<file path="config.mk">
export PLATFORM = asap7
export DESIGN_NAME = mdu_unit
export DESIGN_NICKNAME = d
export VERILOG_FILES = /design/src/rtl/mdu_pkg.sv /design/src/rtl/mdu_iter_step.sv /design/src/rtl/mdu_unit.sv
export SDC_FILE = /design/constraint.sdc
export NUM_CORES = 1
export LEC_CHECK = 0
export ABC_AREA = 1
export ABC_CLOCK_PERIOD_IN_PS = 350
export BUFFER_PORTS_ARGS = -buffer_cell BUFx3_ASAP7_75t_R
export CAP_MARGIN = 15
export CORE_MARGIN = 1.2
export CORE_UTILIZATION = 30
export CORNER = BC
export DETAILED_ROUTE_END_ITERATION = 7
export SLEW_MARGIN = 5
export SYNTH_ARGS = -nofsm -noshare
export SYNTH_HDL_FRONTEND = slang
export SYNTH_SLANG_ARGS = --single-unit
export TNS_END_PERCENT = 100
</file>
<file path="constraint.sdc">
# times in ps, capacitances in fF
create_clock -name clk -period 350 [get_ports clk]
set_input_delay 35 -clock clk [delete_from_list [all_inputs] [get_ports clk]]
set_output_delay 35 -clock clk [all_outputs]
set_load 5 [all_outputs]
</file>
<file path="src/rtl/mdu_pkg.sv">
// Shared decode constants and enums for the iterative multiply/divide unit.
package mdu_pkg;

    localparam logic [5:0] F_MULT  = 6'b011000;
    localparam logic [5:0] F_MULTU = 6'b011001;
    localparam logic [5:0] F_DIV   = 6'b011010;
    localparam logic [5:0] F_DIVU  = 6'b011011;
    localparam logic [5:0] F_MFHI  = 6'b010000;
    localparam logic [5:0] F_MTHI  = 6'b010001;
    localparam logic [5:0] F_MFLO  = 6'b010010;
    localparam logic [5:0] F_MTLO  = 6'b010011;

    localparam logic [1:0] ALUOP_MDU = 2'b10;

    typedef enum logic [1:0] {IDLE, RUN, FIX} state_e;
    typedef enum logic [1:0] {MUL, MULU, DIV, DIVU} op_e;

    function automatic logic is_mdu_funct(input logic [5:0] f);
        return (f == F_MULT) || (f == F_MULTU) || (f == F_DIV)  || (f == F_DIVU) ||
               (f == F_MFHI) || (f == F_MTHI)  || (f == F_MFLO) || (f == F_MTLO);
    endfunction

endpackage

</file>
<file path="src/rtl/mdu_iter_step.sv">
// One iteration of the MDU datapath: shift-add multiply or restoring divide.
// The divide branch exists only when MDU_DIV_EN is defined.
module mdu_iter_step
    import mdu_pkg::*;
#(
    parameter int WIDTH = 32
) (
    input  logic             div_i,
    input  logic [WIDTH-1:0] rem_i,
    input  logic [WIDTH-1:0] quo_i,
    input  logic [WIDTH-1:0] opnd_i,
    output logic [WIDTH-1:0] rem_o,
    output logic [WIDTH-1:0] quo_o
);

    logic [WIDTH:0] sum;

`ifdef MDU_DIV_EN
    logic [WIDTH:0] shifted;
`else
    logic unused_div;
    assign unused_div = div_i;
`endif

    always_comb begin
        // Multiply: {rem,quo} holds {partial product, remaining multiplier bits}.
        sum   = {1'b0, rem_i} + {1'b0, (quo_i[0] ? opnd_i : {WIDTH{1'b0}})};
        rem_o = sum[WIDTH:1];
        quo_o = {sum[0], quo_i[WIDTH-1:1]};
`ifdef MDU_DIV_EN
        shifted = {rem_i, quo_i[WIDTH-1]};
        if (div_i) begin
            if (shifted >= {1'b0, opnd_i}) begin
                rem_o = WIDTH'(shifted - {1'b0, opnd_i});
                quo_o = {quo_i[WIDTH-2:0], 1'b1};
            end else begin
                rem_o = shifted[WIDTH-1:0];
                quo_o = {quo_i[WIDTH-2:0], 1'b0};
            end
        end
`endif
    end

endmodule

</file>
<file path="src/rtl/mdu_unit.sv">
// Iterative multiply/divide unit with HI/LO registers and a busy/stall handshake.
// Divider datapath is present only when MDU_DIV_EN is defined.
//
// state | meaning
// IDLE  | ready; accepts mult/div and mthi/mtlo
// RUN   | one multiply/divide iteration per cycle
// FIX   | apply signs, write HI/LO, pulse done
module mdu_unit
    import mdu_pkg::*;
#(
    parameter int WIDTH = 32
) (
    input  logic             clk,
    input  logic             rst_n,
    input  logic             start,
    input  logic [1:0]       ALUop,
    input  logic [5:0]       funct,
    input  logic [WIDTH-1:0] a,
    input  logic [WIDTH-1:0] b,
    output logic [WIDTH-1:0] result,
    output logic [WIDTH-1:0] hi,
    output logic [WIDTH-1:0] lo,
    output logic             busy,
    output logic             done,
    output logic             stall,
    output logic             unsupported
);

    localparam int CW = $clog2(WIDTH);

    state_e           state_q, state_d;
    op_e              op_q, op_d;
    logic [CW-1:0]    count_q, count_d;
    logic [WIDTH-1:0] rem_q, rem_d, quo_q, quo_d, opnd_q, opnd_d;
    logic [WIDTH-1:0] hi_q, hi_d, lo_q, lo_d;
    logic             neg_q, neg_d, neg_rem_q, neg_rem_d, div0_q, div0_d;
    logic             done_q, done_d;

    logic             mdu_sel, is_mul, is_div, div_ok, accept, signed_op, a_neg, b_neg;
    logic [WIDTH-1:0] a_mag, b_mag, step_rem, step_quo, quo_fix, rem_fix;
    logic [2*WIDTH-1:0] prod_fix;

    assign mdu_sel   = start && (ALUop == ALUOP_MDU);
    assign is_mul    = (funct == F_MULT) || (funct == F_MULTU);
    assign is_div    = (funct == F_DIV) || (funct == F_DIVU);
    assign signed_op = (funct == F_MULT) || (funct == F_DIV);
    assign a_neg     = signed_op && a[WIDTH-1];
    assign b_neg     = signed_op && b[WIDTH-1];
    assign a_mag     = a_neg ? -a : a;
    assign b_mag     = b_neg ? -b : b;

`ifdef MDU_DIV_EN
    assign div_ok      = is_div;
    assign unsupported = 1'b0;
`else
    assign div_ok      = 1'b0;
    assign unsupported = mdu_sel && is_div;
`endif

    assign accept = mdu_sel && (state_q == IDLE) && (is_mul || div_ok);

    mdu_iter_step #(.WIDTH(WIDTH)) u_step (
        .div_i  ((op_q == DIV) || (op_q == DIVU)),
        .rem_i  (rem_q),
        .quo_i  (quo_q),
        .opnd_i (opnd_q),
        .rem_o  (step_rem),
        .quo_o  (step_quo)
    );

    always_comb begin
        state_d   = state_q;
        op_d      = op_q;
        count_d   = count_q;
        rem_d     = rem_q;
        quo_d     = quo_q;
        opnd_d    = opnd_q;
        neg_d     = neg_q;
        neg_rem_d = neg_rem_q;
        div0_d    = div0_q;
        hi_d      = hi_q;
        lo_d      = lo_q;
        done_d    = 1'b0;

        prod_fix = neg_q ? -{rem_q, quo_q} : {rem_q, quo_q};
        quo_fix  = neg_q ? -quo_q : quo_q;
        rem_fix  = neg_rem_q ? -rem_q : rem_q;

        unique case (state_q)
            IDLE: begin
                if (accept) begin
                    state_d   = RUN;
                    count_d   = '0;
                    rem_d     = '0;
                    quo_d     = is_mul ? b_mag : a_mag;
                    opnd_d    = is_mul ? a_mag : b_mag;
                    neg_d     = a_neg ^ b_neg;
                    neg_rem_d = a_neg;
                    div0_d    = is_div && (b == '0);
                    case (funct)
                        F_MULT:  op_d = MUL;
                        F_MULTU: op_d = MULU;
                        F_DIV:   op_d = DIV;
                        default: op_d = DIVU;
                    endcase
                end else if (mdu_sel && (funct == F_MTHI)) begin
                    hi_d = a;
                end else if (mdu_sel && (funct == F_MTLO)) begin
                    lo_d = a;
                end
            end
            RUN: begin
                rem_d   = step_rem;
                quo_d   = step_quo;
                count_d = count_q + 1'b1;
                if (count_q == CW'(WIDTH - 1)) state_d = FIX;
            end
            FIX: begin
                state_d = IDLE;
                done_d  = 1'b1;
                if ((op_q == MUL) || (op_q == MULU)) begin
                    {hi_d, lo_d} = prod_fix;
                end else begin
                    // A zero divisor leaves |a| in the remainder, so the sign fix restores a.
                    hi_d = rem_fix;
                    lo_d = div0_q ? {WIDTH{1'b1}} : quo_fix;
                end
            end
            default: state_d = IDLE;
        endcase
    end

    always_ff @(posedge clk or negedge rst_n) begin
        if (!rst_n) begin
            state_q   <= IDLE;
            op_q      <= MUL;
            count_q   <= '0;
            rem_q     <= '0;
            quo_q     <= '0;
            opnd_q    <= '0;
            neg_q     <= 1'b0;
            neg_rem_q <= 1'b0;
            div0_q    <= 1'b0;
            hi_q      <= '0;
            lo_q      <= '0;
            done_q    <= 1'b0;
        end else begin
            state_q   <= state_d;
            op_q      <= op_d;
            count_q   <= count_d;
            rem_q     <= rem_d;
            quo_q     <= quo_d;
            opnd_q    <= opnd_d;
            neg_q     <= neg_d;
            neg_rem_q <= neg_rem_d;
            div0_q    <= div0_d;
            hi_q      <= hi_d;
            lo_q      <= lo_d;
            done_q    <= done_d;
        end
    end

    assign hi    = hi_q;
    assign lo    = lo_q;
    assign busy  = (state_q != IDLE);
    assign done  = done_q;
    assign stall = busy && mdu_sel && is_mdu_funct(funct);

    always_comb begin
        result = '0;
        if (ALUop == ALUOP_MDU) begin
            if (funct == F_MFHI)      result = hi_q;
            else if (funct == F_MFLO) result = lo_q;
        end
    end

endmodule

</file>
==> results.yml, run 1 <==
power_and_ir_drop:
  p_total_mw: 6.534
  powerDensity_nw_per_um2: 22700
  comb_power_share_pct: 63.5
  p_int_mw: 3.329
  p_leak_nw: 171.4
  p_sw_share_pct: 49.04
  pwr-share-clk_pct: 13.0
  vdd_ir_drop_max_v: 0.009060
  seqPwrFrac_pct: 23.5
  power.switching_mw: 3.204
clock_network:
  clk_pin_slew_ps: 13
  clkLatencyLatePin_ps: 66
  cts_buffers: 17
  post_cts_resized: 0
  cts_max_path_buffers: 2
  cts-root-buf: "BUFx8"
  htreeDepth: 4
  clkSinkCount: 172
  cts_tree: "built"
global_routing:
  overflow: 0
  grt_pass1_vias: 18190
  grt_max_degree: 49
  grt_usage_pct: 9.163
  grt_pass1_wl_um: 11120
timing:
  timing.fmax_mhz: 3263
  fin_ws_ps: 43.53
  period_minus_slack_ps: 306.5
  relSlewSlack_pct: 45.14
  finalSetupTns_ps: 0
  setup_viol: 0
  rsz0062_at_grt: "no"
  skew_ps: 6.657
  hold_viol_final: 0
  min_period_over_period_pct: 87.56
  tightest_slew_ps: 175.6
  report.final.slew_viol_count: 0
routing:
  drt_first_pass_iters: 4
  via_per_inst: 7.504
  wl_m3_um: 3349
  wl_m2_um: 3066
  drt_iter0_markers: 377
  routed_wl_um: 7586
  drc: 0
  num_vias: 20520
  wl_per_cell_um: 2.774
  postRouteAntennaNets: 0
  wl_m4_um: 1008
final_layout:
  fin_nets: 2532
  syn_to_final_growth_pct: 14.18
  antenna_cells: 0
  instances_no_fill: 2735
  drive_gt1_share_pct: 27.74
synthesis:
  ys_ff_latch: 172
  synth_top_area_share_pct: 25.86
  yosys.area.top_type: "DFFASRHQNx1"
  syn_avg_cell_area_um2: 0.1185
  yosysSeqAreaShare_pct: 25.86
  synth_warnings: 1
  yosys-top-cells-area: "DFFASRHQNx1 26%, OAI21x1 9.3%, NOR2x1 8.2%"
  synth.distinct_cells: 41
  synth_fa_ha_area_share_pct: 0.3933
  synth_compound_area_share_pct: 29.87
  synthXorXnorAreaFrac_pct: 7.166
  synth_comb_area_leader: "compound AO/OA/AOI/OAI gates"
  netlist_area_um2: 252.1
  synthSimpleGateAreaFrac_pct: 28.29
  syn_inst: 2128
hold_path:
  hold_path.startpoint: "b[31]"
  hold_class: "in2reg"
setup_path:
  r2r-start: "quo_q[0]"
  start_kind: "register"
  cp_max_fo: 27
  critical_path_arrival_ps: 354
  crit_start: "quo_q[0]"
  r2r_setup_slack_ps: 44
  cp-end-kind: "register"
  cp.required_ps: 397
  path_class: "reg2reg"
place:
  post-place-ws_ps: 54.94
  gp_congestion: 0.6224
  hpwl_um: 6335
  port_buffers: 174
  placedCellCount: 2673
floorplanning:
  start_util_pct: 30.43
  fp.coreArea_um2: 828.4
  die_width_um: 31.39
  io_pins: 175
  fp.dieH_um: 31.39
  rows: 106
  die_area_um2: 985.1
job:
  maxCapViolCount: 0
status:
  outcome: "finished clean"
==> per-layer routing <==
metal / share of wire (%) / track usage (%)
M2: 40 / 22.67
M3: 44 / 16.51
M4: 13 / 4.059
M5: 2.1 / 1.709
M6: 0 / 0
M7: 0 / 0
==> timing repair <==
action	CTS	global route
endpoints found under the hold margin	68	0
setup buffers	0	0
hold buffers	30	0
==> final timing paths <==
| check | cells after the start | to |
|---|---|---|
| max | 13 | rem_q[28] |
| min | 5 | quo_q[31] |
| max reg2reg | 13 | rem_q[28] |
| min reg2reg | 1 | lo[11] |
| max in group asynchronous | 4 | rem_q[2] |
| min in group asynchronous | 3 | rem_q[27] |
==> kinds of logic (layout without fill, tap and decap cells) <==
family | after synthesis | after routing
AO/OA/AOI/OAI | 686 | 686
XOR/XNOR | 112 | 112
adder cells (fa/ha/maj) | 7 | 7
buffers and inverters | 387 | 557
flip-flops | 172 | 172
other | 1 | 172
AND/OR/NAND/NOR | 763 | 763
==> sequential cells by signal, indices dropped and copies added, names as in the netlist <==
signal,flops
count_q,5
div0_q,1
done,1
hi,32
lo,32
neg_q,1
neg_rem_q,1
op_q,1
opnd_q,32
quo_q,32
rem_q,32
state_q,2
==> power by group through the flow <==
stage | combinational (mW) | clock [mW] | sequential [mW]
after floorplan | 3.57 | 0 | 1.38
final | 4.15 | 0.852 | 1.53
after global routing | 4.31 | 0.887 | 1.55
after global placement | 4.10 | 0 | 1.54
after detailed placement | 4.12 | 0 | 1.54
after CTS | 4.13 | 0.859 | 1.52
==> layout make-up <==
type | count | area, um2
fillers | 4025 | 540.6
multi-input cells | 1568 | 165.7
flip-flops and latches | 172 | 65.20
repair buffers | 243 | 21.23
inverters | 282 | 12.50
well taps | 266 | 7.757
tie cells | 172 | 7.523
clock buffers | 17 | 5.307
clock inverters | 15 | 2.595
==> worst max-delay path, stage by stage, from the launching register on <==
cell and delay [ps]:
DFFASRHQNx1 70, BUFx6f 31, NOR2x1 23, AND2x4 20, NOR2x2 12, AND2x4 21
NAND2x1 13, NOR2x1 16, INVx1 10, NOR2x1 10, OAI21x1 7, NAND2x1 10
AND2x2 17, OAI21x1 9
==> cells in the mapped netlist <==
cell type    count
INVx1          273
NOR2x1         236
OAI21x1        202
AO21x1         199
NAND2x1        177
DFFASRHQNx1    172
AND2x2         170
AOI21x1         93
XOR2x2          92
BUFx2           86
OA21x2          74
AND3x1          68
AO32x1          41
AOI22x1         37
NAND3x1         27
AND4x1          23
OAI22x1         23
OR2x2           13
XNOR2x2         13
AO22x1          12
NOR2x2          12
BUFx3           11
AND2x4          10
INVx2            8
NAND2x2          8
MAJx2            6
OR3x1            6
XOR2x1           6
NOR3x1           5
OR4x1            5
AOI211x1         4
BUFx12f          3
BUFx6f           3
BUFx4f           2
OR5x1            2
FAx1             1
INVx4            1
OA211x2          1
OR3x2            1
TIEHIx1          1
XNOR2x1          1
==> stage by stage <==
stage	cell area, um2	util (%)	hold slack, ps
after floorplan	259.6	-	18.10
after global placement	277.7	33.53	38.00
after detailed placement	277.7	33.53	38.34
after CTS	287.8	34.75	0.08235
after global routing	287.8	34.75	2.496
final	287.8	34.75	4.335
==> placed cells by master, fill, tap and decap left out, types with 5 or more instances in the layout <==
cell type | synthesis | routed
OAI21x1 | 202 | 202
AND2x4 | 10 | 10
XOR2x2 | 92 | 92
OR3x1 | 6 | 6
BUFx16f | 0 | 16
NOR2x1 | 236 | 235
NAND2x2 | 8 | 8
BUFx2 | 86 | 30
OAI22x1 | 23 | 23
AND2x2 | 170 | 170
AO22x1 | 12 | 12
XOR2x1 | 6 | 6
NOR3x1 | 5 | 5
AO32x1 | 41 | 41
OR4x1 | 5 | 5
TIEHIx1 | 1 | 172
NAND2x1 | 177 | 177
INVx1 | 273 | 273
AO21x1 | 199 | 199
OR2x2 | 13 | 13
AND3x1 | 68 | 68
NOR2x2 | 12 | 13
NAND3x1 | 27 | 27
AOI21x1 | 93 | 93
INVx2 | 8 | 8
OA21x2 | 74 | 74
MAJx2 | 6 | 6
BUFx6f | 3 | 7
XNOR2x2 | 13 | 13
AOI22x1 | 37 | 37
BUFx3 | 11 | 206
AND4x1 | 23 | 23
DFFASRHQNx1 | 172 | 172
(Power assumes the default switching activity.)
==> run 2: changes to the inputs <==
--- a/config.mk
+++ b/config.mk
@@ -13,6 +13,7 @@
 export CORE_UTILIZATION = 30
 export CORNER = BC
 export DETAILED_ROUTE_END_ITERATION = 7
+export PLACE_DENSITY_LB_ADDON = 0.3
 export SLEW_MARGIN = 5
 export SYNTH_ARGS = -nofsm -noshare
 export SYNTH_HDL_FRONTEND = slang
==> results.yml, run 2 (synthesis results as in run 1) <==
clock_network:
  cts_tree: "built"
  cts-root-buf: "BUFx8"
  clkLatencyLatePin_ps: 66
  clk_pin_slew_ps: 13
  post-cts-setup-buffers: 0
  hold_buffers: 31
  htreeDepth: 4
  cts_buffers: 17
  clkSinkCount: 172
  cts_max_path_buffers: 2
  post_cts_resized: 0
routing:
  wl_m4_um: 860
  postRouteAntennaNets: 0
  drt_first_pass_iters: 4
  num_vias: 20470
  wl_m2_um: 3256
  routed_wl_um: 7738
  drc: 0
  wl_m3_um: 3475
  via_per_inst: 7.474
  wl_per_cell_um: 2.826
  drt_iter0_markers: 398
setup_path:
  cp.required_ps: 397
  start_kind: "register"
  path_class: "reg2reg"
  cp-end-kind: "register"
  critical_path_arrival_ps: 330
  cp_max_fo: 24
timing:
  tightest_slew_ps: 167.6
  setup_viol: 0
  hold_viol_final: 0
  finalSetupTns_ps: 0
  relSlewSlack_pct: 47.63
  report.final.slew_viol_count: 0
  skew_ps: 6.118
  rsz0062_at_grt: "no"
  min_period_over_period_pct: 80.73
  period_minus_slack_ps: 282.5
  timing.fmax_mhz: 3539
final_layout:
  multi_input_area_um2: 165.7
  fin_nets: 2535
  final_common_cell: "INVx1"
  regArea_um2: 65.20
  fillCellCount: 4037
  antenna_cells: 0
  syn_to_final_growth_pct: 14.22
  drive_gt1_share_pct: 27.83
  final_cell_mix: "273 x INVx1, 235 x NOR2x1, 205 x BUFx3"
global_routing:
  grt_max_degree: 57
  grt_pass1_vias: 17900
  grt_usage_pct: 9.289
  overflow: 0
  grt_pass1_wl_um: 11190
power_and_ir_drop:
  powerDensity_nw_per_um2: 22740
  comb_power_share_pct: 63.6
  seqPwrFrac_pct: 23.4
  p_sw_share_pct: 48.88
  p_leak_nw: 171.7
  p_int_mw: 3.347
  vdd_ir_drop_max_v: 0.007427
  p_total_mw: 6.548
  power.switching_mw: 3.201
  pwr-share-clk_pct: 13.0
job:
  maxCapViolCount: 0
floorplanning:
  start_util_pct: 30.43
  rows: 106
  io_pins: 175
  fp.coreArea_um2: 828.4
  die_area_um2: 985.1
  fp.dieH_um: 31.39
  die_width_um: 31.39
place:
  gp_congestion: 0.6043
  hpwl_um: 6433
  port_buffers: 174
hold_path:
  hold_class: "in2reg"
status:
  outcome: "finished clean"
==> run 2: metrics by stage <==
step	setup slack [ps]	hold WS (ps)	instances	utilization (%)	area, um2
after global routing	55.72	4.162	2738	34.76	287.9
final	67.45	7.241	2738	34.76	287.9
after global placement	73.66	38.25	2673	33.53	277.8
after floorplan	86.02	18.10	2299	-	259.6
after detailed placement	70.47	38.35	2673	33.53	277.8
after CTS	71.19	0.09022	2736	34.71	287.5
==> run 2: final timing paths <==
path | from | endpoint | slack (ps) | cells after the start
worst max-delay path | quo_q[0] | rem_q[24] | 67 | 11
worst min-delay path | b[12] | quo_q[12] | 7 | 5
worst max register to register | quo_q[0] | rem_q[24] | 67 | 11
worst min register to register | lo[19] | lo[19] | 38 | 1
max in group asynchronous | rst_n | opnd_q[1] | 232 | 6
min in group asynchronous | rst_n | opnd_q[26] | 9 | 4
==> run 2: cell type report <==
type	instances	area share [%]
Multi-Input combinational cell	1568	57.56
Sequential cell	172	22.65
Timing Repair Buffer	246	7.555
Inverter	282	4.340
Tap cell	266	2.694
Tie cell	172	2.613
Clock buffer	19	1.929
Clock inverter	13	0.6684
==> run 2: power groups by stage <==
stage / clock network (mW) / logic, mW / registers, mW
after floorplan: 0 / 3.57 / 1.38
after global placement: 0 / 4.13 / 1.53
after detailed placement: 0 / 4.15 / 1.54
after CTS: 0.855 / 4.16 / 1.52
after global routing: 0.880 / 4.33 / 1.55
final: 0.848 / 4.17 / 1.53
==> run 2: critical path: stages (launching register included) <==
cell and delay, ps:
DFFASRHQNx1 45, BUFx6f 23, NOR2x1 26, XOR2x2 31, AND2x2 21, AND2x2 17
INVx1 11, NOR2x1 14, NAND3x1 15, NAND2x1 12, AND2x2 19, OAI21x1 11
==> run 2: per-layer routing <==
layer	part of all wire (%)	global-route usage [%]
M7	0	0
M6	0	0
M5	1.9	1.649
M4	11	3.037
M3	45	17.19
M2	42	23.51
==> run 3: changes to the inputs <==
--- a/config.mk
+++ b/config.mk
@@ -6,7 +6,7 @@
 export NUM_CORES = 1
 export LEC_CHECK = 0
 export ABC_AREA = 1
-export ABC_CLOCK_PERIOD_IN_PS = 350
+export ABC_CLOCK_PERIOD_IN_PS = 240
 export BUFFER_PORTS_ARGS = -buffer_cell BUFx3_ASAP7_75t_R
 export CAP_MARGIN = 15
 export CORE_MARGIN = 1.2
==> constraint.sdc (replaced) <==
# times in ps, capacitances in fF
create_clock -name clk -period 240 [get_ports clk]
set_input_delay 24 -clock clk [delete_from_list [all_inputs] [get_ports clk]]
set_output_delay 24 -clock clk [all_outputs]
set_load 5 [all_outputs]
==> results.yml, run 3 (synthesis results as in run 1) <==
place:
  placedCellCount: 2875
  gp_congestion: 0.6166
  port_buffers: 174
  hpwl_um: 6892
  post-place-ws_ps: -17.37
setup_path:
  cp_max_fo: 6
  path_class: "reg2reg"
  cp.required_ps: 286
  r2r-start: "quo_q[0]"
  critical_path_arrival_ps: 312
  cp-end-kind: "register"
  r2r_setup_slack_ps: -26
  reg2reg_depth: 13
  start_kind: "register"
  r2r_end: "rem_q[12]"
global_routing:
  grt_pass1_vias: 19260
  overflow: 0
  grt_pass1_wl_um: 11910
  grt_max_degree: 36
  grt_usage_pct: 9.880
power_and_ir_drop:
  p_leak_nw: 200.3
  powerDensity_nw_per_um2: 34240
  p_total_mw: 10.85
  pwr-share-clk_pct: 11.4
  comb_power_share_pct: 69.7
  p_int_mw: 5.766
  p_sw_share_pct: 46.84
  seqPwrFrac_pct: 18.9
  power.switching_mw: 5.081
  vdd_ir_drop_max_v: 0.01237
floorplanning:
  fp.coreArea_um2: 828.4
  start_util_pct: 30.43
  rows: 106
  io_pins: 175
  fp.dieH_um: 31.39
  die_width_um: 31.39
  die_area_um2: 985.1
clock_network:
  cts_tree: "built"
  clkSinkCount: 172
  cts_buffers: 17
  clk_pin_slew_ps: 11
  cts-root-buf: "BUFx8"
  clkLatencyLatePin_ps: 66
  cts_max_path_buffers: 2
  htreeDepth: 4
timing:
  min_period_over_period_pct: 110.8
  skew_ps: 8.025
  hold_viol_final: 0
  setup_viol: 56
  tightest_slew_ps: 103.3
  rsz0062_at_grt: "yes"
  holdWs_ps: 7.201
  fin_ws_ps: -25.95
  timing.fmax_mhz: 3760
  relSlewSlack_pct: 67.73
  period_minus_slack_ps: 265.9
  report.final.slew_viol_count: 0
routing:
  wl_per_cell_um: 2.745
  wl_m2_um: 3387
  num_vias: 21890
  wl_m3_um: 3740
  routed_wl_um: 8238
  via_per_inst: 7.294
  wl_m4_um: 949
  drt_iter0_markers: 381
  drt_first_pass_iters: 4
  postRouteAntennaNets: 0
  drc: 0
final_layout:
  final_cell_mix: "390 x BUFx3, 264 x INVx1, 208 x NOR2x1"
  final_core_util_pct: 38.24
  fin_nets: 2798
  instances_no_fill: 3001
  syn_to_final_growth_pct: 25.66
  final_common_cell: "BUFx3"
  drive_gt1_share_pct: 37.04
  antenna_cells: 0
status:
  outcome: "complete, but fails checks"
  violations: "setup timing"
hold_path:
  hold_path.startpoint: "b[24]"
  min_delay_path_depth: 6
  holdPathEnd: "quo_q[24]"
  hold_class: "in2reg"
job:
  maxCapViolCount: 0
## run 3: final cells by class
class	instances	area, um2
clock inverter	15	2.624
clock buffer	17	5.307
tap	266	7.757
tie	172	7.523
inverter	282	12.63
timing repair buffer	509	46.06
sequential	172	65.20
multi-input combinational	1568	169.7
fill	4106	511.6
## run 3: power by group through the flow
stage	combinational (mW)	sequential, mW	clock [mW]
after floorplan	5.28	2.02	0
after global placement	7.19	2.05	0
after detailed placement	7.22	2.06	0
after CTS	7.31	2.03	1.25
after global routing	7.84	2.06	1.29
final	7.56	2.05	1.24
## run 3: critical path, stage by stage, from the launching register on
cell,delay (ps)
DFFASRHQNx1,47
BUFx6f,20
BUFx12f,19
NOR2x2,8
XOR2x2,31
AND2x4,19
INVx2,6
OAI21x1,10
INVx2,9
OAI21x1,12
INVx1,8
NAND2x1,14
XNOR2x2,27
OAI22x1,9
## run 3: worst max path at each step
stage,startpoint,end,slack (ps)
finish,quo_q[0],rem_q[12],-26
global route,quo_q[0],rem_q[12],-32
CTS,quo_q[0],rem_q[12],-23
detailed placement,quo_q[0],rem_q[27],-17
global placement,quo_q[0],rem_q[28],-15
floorplan,quo_q[0],rem_q[19],-16
## run 3: timing repair
item / CTS / global route
gates cloned: 0 / 1
pin swaps: 10 / 84
setup endpoints to repair: 42 / 70
endpoints found under the hold margin: 83 / 0
gates resized for setup: 11 / 53
hold buffers: 79 / 0
setup buffers: 1 / 17
## run 3: routing by layer
| metal | up-vias | part of all wire (%) | track usage [%] |
|---|---|---|---|
| M1 | 8027 | - | - |
| M2 | 12260 | 41 | 25.26 |
| M3 | 1454 | 45 | 18.36 |
| M4 | 148 | 12 | 2.875 |
| M5 | 4 | 1.9 | 1.737 |
| M6 | 0 | 0.073 | 0 |
| M7 | - | 0 | 0 |
## run 3: stage by stage
step                TNS [ps]  cell area, um2
floorplan             -441.2           260.9
detailed placement    -255.7           298.4
finish                -768.2           316.8
CTS                   -485.6           312.7
global placement      -209.9           298.4
global route           -1118           316.8
